`src/rtl/mem_ctrl_arb.sv`:
```
// rtl/mem_ctrl_arb.sv - round-robin multi-port memory controller with per-transaction timeout
module mem_ctrl_arb #(
    parameter int NPORTS  = 2,
    parameter int AW      = 16,
    parameter int DW      = 16,
    parameter int TIMEOUT = 255
) (
    input  logic                 I_clk,
    input  logic                 I_reset_n,
    input  logic [NPORTS-1:0]    I_exec,
    input  logic [NPORTS-1:0]    I_write,
    input  logic [NPORTS*AW-1:0] I_addr,
    input  logic [NPORTS*DW-1:0] I_data,
    output logic [NPORTS-1:0]    O_ready,
    output logic [NPORTS-1:0]    O_grant,
    output logic [NPORTS-1:0]    O_data_ready,
    output logic [NPORTS-1:0]    O_error,
    output logic [DW-1:0]        O_data,
    input  logic                 MEM_ready,
    output logic                 MEM_exec,
    output logic                 MEM_write,
    output logic [AW-1:0]        MEM_addr,
    output logic [DW-1:0]        MEM_data_out,
    input  logic [DW-1:0]        MEM_data_in,
    input  logic                 MEM_data_ready
);

    localparam int PW = (NPORTS > 1) ? $clog2(NPORTS) : 1;
    // Counter is wide enough to hold TIMEOUT itself so it can saturate there.
    localparam int TW = (TIMEOUT > 0) ? $clog2(TIMEOUT + 1) : 1;
    localparam logic [NPORTS-1:0] ONE  = NPORTS'(1);
    localparam logic [TW-1:0]     TLIM = TW'(TIMEOUT);

    typedef enum logic [1:0] {IDLE, ISSUE, WAIT_RD, WAIT_WR} state_t;

    state_t          state;
    state_t          state_nxt;
    logic [PW-1:0]   rr;
    logic [PW-1:0]   cur;
    logic [PW-1:0]   pick;
    logic [PW-1:0]   idx;
    logic            pick_vld;
    logic [TW-1:0]   cnt;
    logic [TW-1:0]   cnt_inc;
    logic            grant;
    logic            done;
    logic            expire;
    logic            abort;

    // Round-robin search: first requester at or after the pointer, wrapping.
    always_comb begin
        pick_vld = 1'b0;
        pick     = '0;
        idx      = '0;
        for (int i = 0; i < NPORTS; i++) begin
            idx = PW'((int'(rr) + i) % NPORTS);
            if (!pick_vld && I_exec[idx]) begin
                pick_vld = 1'b1;
                pick     = idx;
            end
        end
    end

    // Completion/abort decode and next-state; completion beats a same-cycle expiry.
    always_comb begin
        cnt_inc   = (cnt == TLIM) ? cnt : cnt + 1'b1;
        expire    = (TIMEOUT > 0) && (cnt_inc == TLIM);
        grant     = (state == IDLE) && MEM_ready && pick_vld;
        done      = ((state == WAIT_RD) && MEM_data_ready) ||
                    ((state == WAIT_WR) && MEM_ready);
        abort     = ((state == WAIT_RD) || (state == WAIT_WR)) && !done && expire;
        state_nxt = state;
        case (state)
            IDLE:    if (grant) state_nxt = ISSUE;
            ISSUE:   state_nxt = MEM_write ? WAIT_WR : WAIT_RD;
            WAIT_RD,
            WAIT_WR: if (done || abort) state_nxt = IDLE;
            default: state_nxt = IDLE;
        endcase
    end

    // Controller FSM with registered handshake pulses and latched command.
    always_ff @(posedge I_clk or negedge I_reset_n) begin
        if (!I_reset_n) begin
            state        <= IDLE;
            rr           <= '0;
            cur          <= '0;
            cnt          <= '0;
            O_ready      <= '0;
            O_grant      <= '0;
            O_data_ready <= '0;
            O_error      <= '0;
            O_data       <= '0;
            MEM_exec     <= 1'b0;
            MEM_write    <= 1'b0;
            MEM_addr     <= '0;
            MEM_data_out <= '0;
        end else begin
            state        <= state_nxt;
            MEM_exec     <= 1'b0;
            O_grant      <= '0;
            O_data_ready <= '0;
            O_error      <= '0;
            O_ready      <= ((state_nxt == IDLE) && MEM_ready) ? ~I_exec : '0;
            case (state)
                IDLE: begin
                    if (grant) begin
                        MEM_addr     <= I_addr[pick*AW +: AW];
                        MEM_data_out <= I_data[pick*DW +: DW];
                        MEM_write    <= I_write[pick];
                        MEM_exec     <= 1'b1;
                        O_grant      <= ONE << pick;
                        cur          <= pick;
                        rr           <= (pick == PW'(NPORTS - 1)) ? '0 : pick + 1'b1;
                    end
                end
                ISSUE: begin
                    cnt <= '0;
                end
                WAIT_RD, WAIT_WR: begin
                    if (done) begin
                        O_data_ready <= ONE << cur;
                        if (state == WAIT_RD) O_data <= MEM_data_in;
                    end else if (abort) begin
                        O_error <= ONE << cur;
                    end else begin
                        cnt <= cnt_inc;
                    end
                end
                default: ;
            endcase
        end
    end

endmodule

```
`config.mk`:
```
export PLATFORM = asap7
export DESIGN_NAME = mem_ctrl_arb
export DESIGN_NICKNAME = d
export VERILOG_FILES = /design/src/rtl/mem_ctrl_arb.sv
export SDC_FILE = /design/constraint.sdc
export NUM_CORES = 1
export LEC_CHECK = 0
export ABC_CLOCK_PERIOD_IN_PS = 1140
export CAP_MARGIN = 10
export CORE_MARGIN = 2
export CORE_UTILIZATION = 55
export CORNER = WC
export CTS_CLUSTER_DIAMETER = 50
export DETAILED_ROUTE_END_ITERATION = 8
export DONT_BUFFER_PORTS = 1
export PLACE_DENSITY = 0.73
export SYNTH_ARGS = -nofsm -noshare
export SYNTH_HDL_FRONTEND = slang
export SYNTH_SLANG_ARGS = --single-unit
```
`constraint.sdc`:
```
# times in ps, capacitances in fF
create_clock -name I_clk -period 1140 [get_ports I_clk]
set_input_delay 57 -clock I_clk [delete_from_list [all_inputs] [get_ports I_clk]]
set_output_delay 57 -clock I_clk [all_outputs]
set_load 2 [all_outputs]
```
Yosys cells after proc, flatten, opt, wreduce, memory -nomap -nowiden
Cells that the tools add are included.
{"block": "totals", "out_inout_bits": 58, "ff_bits": 70}
{"block": "op_classes", "add_sub_neg": 3, "n_eq_ne": 7, "n_bitwise": 1, "order_cmp": 3, "n_mux": 29, "reduce_logical": 20, "n_shift": 4}
{"cell": "32-bit by 6-bit variable part select with 16-bit output", "count": 2}
{"cell": "8-bit 2-to-1 mux", "count": 3}
{"cell": "2-bit 2-to-1 mux", "count": 10}
{"cell": "8-bit == test, second input constant", "count": 2}
{"cell": "8-bit case mux with 2 select lines", "count": 1}
{"cell": "1-bit 2-to-1 mux", "count": 14}
{"cell": "8-bit by 1-bit adder with 8-bit output, second input constant", "count": 1}
{"cell": "1-bit logical AND", "count": 8}
{"cell": "1-bit by 2-bit less-than comparator with 1-bit output, second input constant", "count": 3}
{"cell": "2-bit case mux with 3 select lines", "count": 1}
{"cell": "3-bit AND reduction", "count": 2}
{"cell": "2-bit == test, second input constant", "count": 2}
{"cell": "2-bit zero test", "count": 2}
{"cell": "2-bit != test, second input constant", "count": 2}
{"cell": "1-bit by 1-bit << shifter with 2-bit output, first input constant", "count": 2}
{"cell": "1-bit logical OR", "count": 3}
{"cell": "1-bit adder, second input constant", "count": 2}
{"cell": "2-bit by 1-bit == test with 1-bit output, second input constant", "count": 1}
{"cell": "1-bit zero test", "count": 2}
{"cell": "2-bit inverter", "count": 1}
{"cell": "2-bit AND reduction", "count": 1}
{"cell": "2-bit nonzero test", "count": 1}
{"cell": "2-bit OR reduction", "count": 1}

Longest topological paths before layout
Gate-level depths: netlist of the first run.
{"block": "logic_depth", "word_depth": 12, "mapped_depth": 7}

Worst setup path before layout of the first run
OpenSTA, ideal clock, no wires.
{"block": "synth_timing", "kind": "reg-to-reg", "startpoint": "register cnt[0]", "endpoint": "register cnt[6]", "required_time_ps": 1129.4, "n_path_buf": 1, "synth_period_minus_slack_ps": 407.8, "arrival_ps": 397.2, "path_stages_with_launch": 6, "path_slack_ps": 732.2, "path_cell_list": "DFFASRHQNx1 OR5x1 OR3x1 OR3x1 OA211x2 BUFx6f"}
{"block": "synth_via", "elab_chain_cells": 6}
{"item": "start, declared", "line_no": "43", "text": "logic [TW-1:0] cnt;"}
{"item": "start signal, assigned", "line_no": "127", "text": "cnt <= cnt_inc;"}
{"item": "8-bit by 1-bit adder with 8-bit output or 8-bit == test (tied branches)", "line_no": "66", "text": "cnt_inc = (cnt == TLIM) ? cnt : cnt + 1'b1;"}
{"item": "8-bit 2-to-1 mux *", "line_no": "66"}
{"item": "8-bit == test", "line_no": "67", "text": "expire = (TIMEOUT > 0) && (cnt_inc == TLIM);"}
{"item": "1-bit logical AND", "line_no": "71", "text": "abort = ((state == WAIT_RD) || (state == WAIT_WR)) && !done && expire;"}
{"item": "2-bit != test (no line)"}
{"item": "3-bit AND reduction (no line)"}
Every way passes the cells marked *; elsewhere a longest branch is shown, timed or not. The select of a mux whose other input is x is not followed.
A chain may end at the register's enable or synchronous reset.

Worst setup path after layout of the first run
{"block": "layout_timing", "startpoint": "register state[1]", "endpoint": "register MEM_addr[3]"}
{"block": "layout_via", "elab_chain_cells": 4}
{"item": "start, declared", "line_no": "36", "text": "state_t state;"}
{"item": "start signal, assigned", "line_no": "99", "text": "state <= state_nxt;"}
{"item": "2-bit zero test *", "line_no": "68, 105"}
{"item": "1-bit logical AND (2 in a row)", "line_no": "68", "text": "grant = (state == IDLE) && MEM_ready && pick_vld;"}
{"item": "2-bit AND reduction (no line) *"}
{"item": "end signal, assigned", "line_no": "108", "text": "MEM_addr <= I_addr[pick*AW +: AW];"}
{"item": "end, declared", "line_no": "22", "text": "output logic [AW-1:0] MEM_addr,"}
Every way passes the cells marked *; elsewhere a longest branch is shown, timed or not.

==> reports/summary.txt, run 1 <==
sequential area share after synthesis -> 58.37%
most frequent cells in the layout -> BUFx2, INVx1, DFFASRHQNx1, TIEHIx1, AO222x2
CTS tree -> done
# diodes -> 0
Syn. warnings -> 1
synthesized instance count -> 279
FF+latch area -> 26.54 um2
P_sw -> 89.81 uW
Maximum Capacitance Violations -> 0
Worst setup SP type -> register
RSZ-0062 raised after global routing -> no
cts bufs inserted -> 9
synthesized area per cell -> 0.1629 um2
WP data required -> 1207 ps
Via-to-Cell Ratio -> 6.525
Area Overhead vs Synth -> 35.54%
hold path depth -> 3
commonest non-fill, non-tap cell in the layout -> BUFx2
Final Hold Viols -> 0
post-synthesis register bit count -> 70
kind of critical path -> register to register
Internal -> 158.5 uW
Place WS -> 718.1 ps
R2R cell count -> 4
outcome -> complete, no violations
wl on M2 -> 333 um
first-pass GRT wire length -> 1727 um
# IOs -> 146
DIE AREA -> 171.4 um2
fin crit period -> 470.0 ps
DR vias -> 3667
critical path peak fanout -> 35
leakage -> 530.2 nW
PwrDens -> 4039 mW/mm2
layout cell share with drive strength beyond 1 -> 44.35%
Starting Density -> 56.58%
worst hold path type -> primary input to register
Period Utilization, post-route -> 41.23%
dpl hpwl -> 788.4 um
Worst setup EP type -> register
CTS Root Cell -> BUFx2
CTS clk-pin slew, worst paths -> 59 ps
worst reg2reg setup slack -> 670 ps
GP Congestion -> 0.5585
Critical Path AT -> 537 ps
std cell rows -> 33
max-slew violation count -> 0
setup TNS -> 0 ps
Flop pwr share -> 39.4%
reg2reg start -> state[1]
combinational power share -> 46.2%
Worst-Margin Slew -> 209.5 ps
fillcell total -> 357
largest net degree at the start of global routing -> 68
Peak VDD IR -> 0.001173 V
Iter 0 DRT Violations -> 130
clock network power share -> 14.4%
footprint of the multi-input gates -> 14.22 um2
die span in x -> 13.09 um
clock sink count -> 70
Slew HR -> 34.53%
Fmax -> 2128 MHz
final setup vio count -> 0
Hold Crit Endpoint -> O_data[6]
Clock Path Buffers -> 2
clock skew -> 9.324 ps
DR WL/cell -> 2.240 um
Worst R2R End -> MEM_addr[3]
switching share of total power -> 36.09%
vias in the first global route -> 3388
Die Ht -> 13.09 um
Routed Antenna Nets -> 0
Total Wirelength -> 1259 um
number of remaining DRC errors -> 0
Final nets -> 579
M3 WL -> 575 um
Skew-Pair Late Insertion Delay -> 95 ps
Unique masters post-synth -> 27
first-pass detailed-route iteration total -> 4
Port-buffer cells -> 0
Mapped Area -> 45.46 um2
Core ar. -> 80.35 um2
worst hold start -> MEM_data_in[6]
WL M4 -> 231 um
total congestion overflow -> 0
setup ws final -> 670.0 ps
Global Route Usage Sum -> 8.114%
H-tree depth -> 3
-- cells in the mapped netlist, drive strengths merged --
cell       instances  area, um2
OAI21              2     0.2333
OA211              4     0.4666
OR2                1    0.08748
TIEHI              1    0.04374
AO211              1     0.2333
AO222             33      5.774
OA21               7     0.7144
NOR2              20      1.750
AO21              18      1.575
OA222              1     0.1750
OR4                2     0.2187
AND3               5     0.4374
DFFASRHQN         70      26.54
OR5                1     0.1166
AND2               5     0.4374
NAND2              3     0.2624
OAI22              2     0.2916
AOI221             1     0.2041
AO221              1     0.1458
BUF               19      1.560
OR3                8     0.6998
INV               71      3.106
AND5               2     0.2333
NOR3               1     0.1604
-- worst max path at each step --
stage | startpoint | endpoint | slack, ps | cells past startpoint
finish | state[1] | MEM_addr[3] | 670 | 4
global placement | state[1] | MEM_addr[7] | 722 | 3
floorplan | cnt[0] | cnt[6] | 732 | 5
global route | state[1] | MEM_addr[3] | 656 | 4
CTS | state[1] | MEM_data_out[1] | 682 | 4
detailed placement | state[1] | MEM_addr[7] | 718 | 3
-- worst max-delay path, stage by stage, from the launching register on --
cell         delay [ps]
DFFASRHQNx1         134
AND3x1               66
OA211x2             120
AO222x2              77
BUFx2                29
-- what timing repair did --
| item | in CTS | in global routing |
|---|---|---|
| endpoints found under the hold margin | 123 | 43 |
| hold buffers | 102 | 48 |
| setup buffers | 0 | 0 |
-- cell families (layout without fill, tap and decap cells) --
| family | count (synthesis) | count (layout) | share of synthesized area (%) |
|---|---|---|---|
| other cells | 1 | 70 | 0.09622 |
| flops | 70 | 70 | 58.37 |
| buf+inv | 90 | 238 | 10.26 |
| simple gates | 48 | 48 | 9.686 |
| compound gates | 70 | 70 | 21.58 |
-- state kept, by name (all words and copies together), names as in the netlist, 2 cells and up --
| signal | flops |
|---|---|
| cnt | 8 |
| O_data | 16 |
| O_error | 2 |
| MEM_addr | 16 |
| O_grant | 2 |
| O_data_ready | 2 |
| O_ready | 2 |
| state | 2 |
| MEM_data_out | 16 |
-- cell type report --
type	instances	area share, %
Tie cell	70	4.969
Tap cell	66	3.124
Multi-Input combinational cell	118	23.07
Inverter	71	5.040
Sequential cell	70	43.07
Timing Repair Buffer	151	18.20
Clock buffer	12	2.011
Clock inverter	4	0.5206
-- per-layer routing --
metal | vias to the layer above | GRT usage, % | part of all wire (%)
M1 | 1313 | - | -
M2 | 1863 | 14.90 | 26
M3 | 399 | 14.93 | 46
M4 | 92 | 6.082 | 18
M5 | 0 | 4.592 | 9.5
M6 | 0 | 0 | 0
M7 | - | 0 | 0
-- power groups by stage --
stage | registers [mW] | clock network, mW | logic [mW]
global placement | 0.0990 | 0 | 0.0840
floorplan | 0.0972 | 0 | 0.0797
finish | 0.0982 | 0.0357 | 0.115
detailed placement | 0.0993 | 0 | 0.0849
CTS | 0.0977 | 0.0359 | 0.110
global route | 0.0995 | 0.0377 | 0.121
-- through the flow --
stage | instance area, um2 | total power [mW] | std cells | utilization, % | hold slack, ps
2_1_floorplan | 48.48 | 0.1769 | 348 | - | 28.75
3_3_place_gp | 48.92 | 0.1829 | 396 | 60.88 | 31.04
3_5_place_dp | 48.92 | 0.1841 | 396 | 60.88 | 31.14
4_1_cts | 58.12 | 0.2436 | 514 | 72.33 | -34.07
5_1_grt | 61.62 | 0.2582 | 562 | 76.68 | 0.7025
6_report | 61.62 | 0.2489 | 562 | 76.68 | 8.146
Power figures use the tool's default switching activity.
==> run 2: changes to the inputs <==
--- a/config.mk
+++ b/config.mk
@@ -5,7 +5,8 @@
 export SDC_FILE = /design/constraint.sdc
 export NUM_CORES = 1
 export LEC_CHECK = 0
-export ABC_CLOCK_PERIOD_IN_PS = 1140
+export ABC_AREA = 1
+export ABC_CLOCK_PERIOD_IN_PS = 427
 export CAP_MARGIN = 10
 export CORE_MARGIN = 2
 export CORE_UTILIZATION = 55
@@ -13,7 +14,7 @@
 export CTS_CLUSTER_DIAMETER = 50
 export DETAILED_ROUTE_END_ITERATION = 8
 export DONT_BUFFER_PORTS = 1
-export PLACE_DENSITY = 0.73
+export PLACE_DENSITY = 0.76
 export SYNTH_ARGS = -nofsm -noshare
 export SYNTH_HDL_FRONTEND = slang
 export SYNTH_SLANG_ARGS = --single-unit
==> constraint.sdc (replaced) <==
# times in ps, capacitances in fF
create_clock -name I_clk -period 427 [get_ports I_clk]
set_input_delay 21.35 -clock I_clk [delete_from_list [all_inputs] [get_ports I_clk]]
set_output_delay 21.35 -clock I_clk [all_outputs]
set_load 2 [all_outputs]
==> run 2 against run 1 <==
The run now ends with negative hold slack, negative setup slack unresolved. Die area rose by 5.1%. Synthesized cell count rose by 14%. Synthesized area rose by 7.3%. Non-clock buffer count rose by 100. Critical endpoint is now O_ready[1]. Largest power group unchanged.
==> reports/summary.txt, run 2 <==
synthesized instance count -> 318 (+14%)
Port-buffer cells -> 0 (unchanged)
# IOs -> 146 (unchanged)
fillcell total -> 254 (-29%)
H-tree depth -> 3 (unchanged)
dpl hpwl -> 867 um (+10%)
DR WL/cell -> 2.333 um (+4.1%)
WP data required -> 493 ps (-714 ps)
final setup vio count -> 13 (+13)
Iter 0 DRT Violations -> 225 (+73%)
critical path peak fanout -> 4 (-89%)
Hold WS -> -47.70 ps (-55.84 ps)
biggest regs -> MEM_addr x16, MEM_data_out x16, O_data x16
DP Cell Count -> 468 (+18%)
CTS clk-pin slew, worst paths -> 62 ps (+3 ps)
Final nets -> 722 (+25%)
most frequent cells in the layout -> BUFx2, INVx1, DFFASRHQNx1, TIEHIx1, AND2x2
Tot Pwr -> 725.7 uW (+190%)
clock sink count -> 70 (unchanged)
dominant cell type by area after synthesis -> DFFASRHQNx1
PwrDens -> 9916 mW/mm2 (+150%)
worst hold path type -> primary input to register
layout cell share with drive strength beyond 1 -> 51.88% (+7.5 points)
commonest register cell after synthesis -> DFFASRHQNx1
count leader, synth -> INVx1
largest net degree at the start of global routing -> 71 (+4.4%)
commonest non-fill, non-tap cell in the layout -> BUFx2
slowest CP cell -> DFFASRHQNx1
std cell rows -> 34 (+3.0%)
Worst-Margin Slew -> 154.2 ps (-55.29 ps)
Starting Density -> 56.90% (+0.32 points)
clock network power share -> 12.4% (-2.0 points)
Period Utilization, post-route -> 106.6% (+65 points)
Mapped Area -> 48.80 um2 (+7.3%)
Via-to-Cell Ratio -> 6.589 (+0.99%)
leakage -> 700.3 nW (+32%)
final instance area -> 73.19 um2 (+19%)
Internal -> 443.7 uW (+180%)
# diodes -> 0 (unchanged)
Fmax -> 2197 MHz (+3.3%)
Final Hold Viols -> 33 (+33)
fin crit period -> 455.2 ps (-14.87 ps)
first-pass GRT wire length -> 1892 um (+9.6%)
Post-synth ARST share -> 100.0% (unchanged)
FF+latch area -> 26.54 um2 (unchanged)
footprint of the multi-input gates -> 17.98 um2 (+26%)
max-slew violation count -> 0 (unchanged)
Routed Antenna Nets -> 0 (unchanged)
sequential area share after synthesis -> 54.38% (-4.0 points)
die span in x -> 13.42 um (+2.5%)
Worst setup SP type -> register
WP buf/inv -> 1 (unchanged)
CTS Root Cell -> BUFx2
dominant cells by area after synthesis -> DFFASRHQNx1, AO221x1, INVx1, AND2x2, OA21x2
post-synthesis register bit count -> 70 (unchanged)
synth cell count leaders -> INVx1, DFFASRHQNx1, AND2x2, AO221x1, NAND2x1
outcome -> finished, violations left
CP peak stage delay -> 115 ps (-19 ps)
CTS tree -> done
Most common cell on crit path -> OAI21x1
kind of critical path -> register to register
first-pass detailed-route iteration total -> 5 (+1)
Global Route Usage Sum -> 8.206% (+0.092 points)
Cell Count, Final, Fillers Out -> 706 (+26%)
number of remaining DRC errors -> 0 (unchanged)
Skew-Pair Late Insertion Delay -> 97 ps (+2 ps)
synthesized area per cell -> 0.1535 um2 (-5.8%)
vias in the first global route -> 3596 (+6.1%)
Critical Path AT -> 521 ps (-16 ps)
setup ws final -> -28.15 ps (-698.1 ps)
Core ar. -> 85.76 um2 (+6.7%)
cts bufs inserted -> 9 (unchanged)
Die Ht -> 13.42 um (+2.5%)
Total Wirelength -> 1647 um (+31%)
CP top delay family -> simple AND/OR/NAND/NOR gates
post-synth top area share -> 54.38% (-4.0 points)
RSZ-0062 raised after global routing -> yes
DIE AREA -> 180.1 um2 (+5.1%)
Area Overhead vs Synth -> 49.99%
Peak VDD IR -> 0.003723 V (+220%)
Maximum Capacitance Violations -> 0 (unchanged)
Slew HR -> 51.81% (+17 points)
Area after DPL -> 54.86 um2 (+12%)
worst path cell trace -> NOR2x2, NAND2x2, XNOR2x2, OAI21x1, NAND2x1, OAI21x1, BUFx3, NAND3x2, NOR3x1
DR vias -> 4652 (+27%)
clock skew -> 10.36 ps (+1.035 ps)
combinational power share -> 51.4% (+5.2 points)
Worst setup EP type -> register
Flop pwr share -> 36.2% (-3.2 points)
P_sw -> 281.4 uW (+210%)
total congestion overflow -> 0 (unchanged)
Unique masters post-synth -> 24 (-11%)
GP Congestion -> 0.5494 (-1.6%)
failing checks -> negative hold slack, negative setup slack
Syn. warnings -> 1 (unchanged)
switching share of total power -> 38.77% (+2.7 points)
setup TNS -> -253.7 ps (-253.7 ps)
Clock Path Buffers -> 2 (unchanged)
[run 2: cell types whose count changed in the layout (fill, tap and decap cells not counted), sizes merged, moves of 12 or more]
cell   delta
AND2     +31
AO21     -12
AO221    +32
AO222    -33
BUF      +99
NAND2    +20
OAI21    +13
[run 2: per-stage QoR]
step / util [%] / setup WS (ps)
5_1_grt: 85.35 / -43.58
3_5_place_dp: 63.97 / -26.05
4_1_cts: 74.86 / -26.03
2_1_floorplan: - / -30.28
3_3_place_gp: 63.97 / -19.59
6_report: 85.35 / -28.15
[run 2: worst paths after layout]
check	from	end	cells past startpoint	slack (ps)
worst max-delay path	cnt[2]	O_ready[1]	9	-28
worst min-delay path	I_data[4]	MEM_data_out[4]	2	-48
worst max register to register	cnt[2]	O_ready[1]	9	-28
worst min register to register	cur	O_error[1]	1	83
max in group asynchronous	I_reset_n	state[1]	4	360
min in group asynchronous	I_reset_n	MEM_addr[0]	4	7
[run 2: what timing repair did]
action                                  CTS  global route
endpoints found under the setup margin   13            41
pin swaps                                10             3
gates cloned                              0             0
hold endpoints to repair                129            52
setup buffers                             1             2
hold buffers                            102           118
[run 2: worst register-to-register path, delay by kind of cell, from the launching register on]
kind	cells	stage delay (ps)
AND/OR/NAND/NOR	5	133
flip-flops	1	115
AO/OA/AOI/OAI	2	66
XOR/XNOR	1	64
buffers and inverters	1	47
[run 2: final cells by class]
class	count	area share, %
clock buffer	11	1.414
clock inverter	4	0.4980
inverter	74	4.462
multi-input combinational	158	24.56
sequential	70	36.25
tap	68	2.709
tie	70	4.183
timing repair buffer	251	25.92
[run 2: cells by family after synthesis]
logic type | Yosys count | synth area share, %
DFF | 70 | 54.38
xor gates and xnor gates | 3 | 0.9860
buffers and inverters | 89 | 9.083
other | 1 | 0.08963
and+or+nand+nor | 77 | 15.45
AOI/OAI and AO/OA | 78 | 20.02
[run 2: power by group through the flow]
| stage | clock network (mW) | registers [mW] | logic [mW] |
|---|---|---|---|
| 6_report | 0.0901 | 0.263 | 0.373 |
| 3_5_place_dp | 0 | 0.262 | 0.283 |
| 4_1_cts | 0.0896 | 0.258 | 0.341 |
| 2_1_floorplan | 0 | 0.264 | 0.241 |
| 3_3_place_gp | 0 | 0.261 | 0.279 |
| 5_1_grt | 0.0946 | 0.265 | 0.389 |
[run 2: routing by layer]
layer / vias to the layer above / global-route usage, % / wire (um)
M1: 1584 / - / -
M2: 2357 / 16.56 / 411
M3: 597 / 15.46 / 788
M4: 114 / 4.434 / 291
M5: 0 / 4.158 / 155
M6: 0 / 0 / 0
M7: - / 0 / 0
==> run 3: changes to the inputs <==
--- a/config.mk
+++ b/config.mk
@@ -5,7 +5,6 @@
 export SDC_FILE = /design/constraint.sdc
 export NUM_CORES = 1
 export LEC_CHECK = 0
-export ABC_AREA = 1
 export ABC_CLOCK_PERIOD_IN_PS = 427
 export CAP_MARGIN = 10
 export CORE_MARGIN = 2
==> run 3 against run 2 <==
The run ends with negative hold slack unresolved. Via count down 10%. Maximum frequency up 8.0%. Critical endpoint is now MEM_addr[2]. Utilization down 2.6 points. Setup slack better by 34 ps. Clock power up 10%. Non-clock buffer count down 37. Wire length down 13%. Sequential power about the same. Critical path depth down 4. Highest routed layer unchanged. Combinational power down 19%.
==> reports/summary.txt, run 3 (same netlist as run 1, synthesis figures left out) <==
Via-to-Cell Ratio -> 6.669 (+1.2%)
Internal -> 416.6 uW (-6.1%)
Total Wirelength -> 1441 um (-13%)
post-CTS setup buffers -> 0 (-1)
combinational power share -> 45.7% (-5.7 points)
clock sink count -> 70 (unchanged)
Global Route Usage Sum -> 8.264% (+0.058 points)
Starting Density -> 56.58% (-0.32 points)
Routed Antenna Nets -> 0 (unchanged)
vias in the first global route -> 3363 (-6.5%)
Fmax -> 2372 MHz (+8.0%)
Clock Path Buffers -> 2 (unchanged)
DR vias -> 4168 (-10%)
clock skew -> 9.846 ps (-0.5129 ps)
setup TNS -> 0 ps (+253.7 ps)
number of remaining DRC errors -> 0 (unchanged)
critical path peak fanout -> 30 (+26)
P_sw -> 244.5 uW (-13%)
failing checks -> negative hold slack
Die Ht -> 13.09 um (-2.4%)
Tot Pwr -> 661.7 uW (-8.8%)
final setup vio count -> 0 (-13)
CTS clk-pin slew, worst paths -> 57 ps (-5 ps)
kind of critical path -> register to register
Period Utilization, post-route -> 98.72% (-7.9 points)
worst hold path type -> primary input to register
WP data required -> 523 ps (+31 ps)
setup ws final -> 5.482 ps (+33.64 ps)
DIE AREA -> 171.4 um2 (-4.8%)
# diodes -> 0 (unchanged)
final instance area -> 66.47 um2 (-9.2%)
Core ar. -> 80.35 um2 (-6.3%)
clock network power share -> 15.0% (+2.6 points)
die span in x -> 13.09 um (-2.4%)
Final Hold Viols -> 29 (-12%)
fin crit period -> 421.5 ps (-33.64 ps)
Slew HR -> 56.79% (+5.0 points)
most frequent cells in the layout -> BUFx2, INVx1, DFFASRHQNx1, TIEHIx1, AO222x2
total congestion overflow -> 0 (unchanged)
Final nets -> 642 (-11%)
GP Congestion -> 0.5373 (-2.2%)
Worst setup SP type -> register
PwrDens -> 9955 mW/mm2 (+0.40%)
cts bufs inserted -> 9 (unchanged)
largest net degree at the start of global routing -> 71 (unchanged)
std cell rows -> 33 (-2.9%)
DR WL/cell -> 2.306 um (-1.2%)
first-pass GRT wire length -> 1774 um (-6.2%)
commonest non-fill, non-tap cell in the layout -> BUFx2
Skew-Pair Late Insertion Delay -> 96 ps (about the same)
CTS tree -> done
max-slew violation count -> 0 (unchanged)
H-tree depth -> 3 (unchanged)
outcome -> finished, violations left
Hold WS -> -42.57 ps (+5.129 ps)
Flop pwr share -> 39.3% (+3.1 points)
Peak VDD IR -> 0.003111 V (-16%)
leakage -> 600.2 nW (-14%)
Iter 0 DRT Violations -> 146 (-35%)
CTS Root Cell -> BUFx2
dpl hpwl -> 836.4 um (-3.5%)
Place WS -> 42.86 ps (+68.91 ps)
Maximum Capacitance Violations -> 0 (unchanged)
Worst-Margin Slew -> 138.3 ps (-15.94 ps)
first-pass detailed-route iteration total -> 4 (-1)
Area Overhead vs Synth -> 46.22%
Port-buffer cells -> 0 (unchanged)
layout cell share with drive strength beyond 1 -> 50.63% (-1.3 points)
biggest regs -> MEM_addr x16, MEM_data_out x16, O_data x16
Area after DPL -> 49.63 um2 (-9.5%)
switching share of total power -> 36.95% (-1.8 points)
Critical Path AT -> 518 ps (-3 ps)
Worst setup EP type -> register
# IOs -> 146 (unchanged)
## run 3: cell types whose count changed in the layout (fill, tap and decap cells not counted), sizes merged, moves of 5 or more
cell | before | now
BUF | 262 | 227
AO222 | 0 | 33
AO221 | 33 | 1
AND2 | 36 | 5
NAND2 | 23 | 3
OAI21 | 15 | 2
AO21 | 6 | 18
OA21 | 18 | 7
NOR2 | 10 | 20
OR3 | 2 | 8
AND3 | 0 | 5
## run 3: path summary, 6_finish.rpt
check,from,slack [ps],cells past startpoint,to
max,state[0],5,5,MEM_addr[2]
min,I_addr[17],-43,2,MEM_addr[1]
max reg2reg,state[0],5,5,MEM_addr[2]
min reg2reg,cnt[7],87,1,cnt[7]
max in group asynchronous,I_reset_n,357,4,O_data[9]
min in group asynchronous,I_reset_n,12,4,O_grant[1]
## run 3: through the flow
stage / std cells / utilization, %
after floorplan: 348 / -
after global placement: 403 / 61.77
after CTS: 520 / 73.20
after global routing: 625 / 82.73
after detailed placement: 403 / 61.77
final: 625 / 82.73
## run 3: worst max-delay path: stages (launching register included)
cell	delay, ps
DFFASRHQNx1	132
AND3x1	51
OA211x2	78
BUFx6f	51
AO222x2	70
BUFx2	31
## run 3: final cells by class
type / instances / area, um2
sequential: 70 / 26.54
timing repair buffer: 214 / 16.01
multi-input combinational: 118 / 14.22
fill: 305 / 13.88
inverter: 71 / 3.106
tie: 70 / 3.062
tap: 66 / 1.925
clock buffer: 13 / 1.341
clock inverter: 3 / 0.2770
## run 3: power groups by stage
stage	Sequential, mW	Combinational, mW	Clock (mW)
floorplan	0.259	0.212	0
global placement	0.260	0.233	0
detailed placement	0.262	0.236	0
CTS	0.258	0.279	0.0990
global route	0.263	0.316	0.104
finish	0.260	0.302	0.0993
## run 3: routing by layer
layer  vias up  global-route usage (%)  wire length, um
M1        1439                       -                -
M2        2159                   15.22              367
M3         485                   15.47              683
M4          85                   6.247              283
M5           0                   4.205              107
M6           0                       0                0
M7           -                       0                0
## run 3: repair_timing
action,CTS,global route
hold buffers,101,105
endpoints found under the hold margin,133,48
setup endpoints to repair,0,0
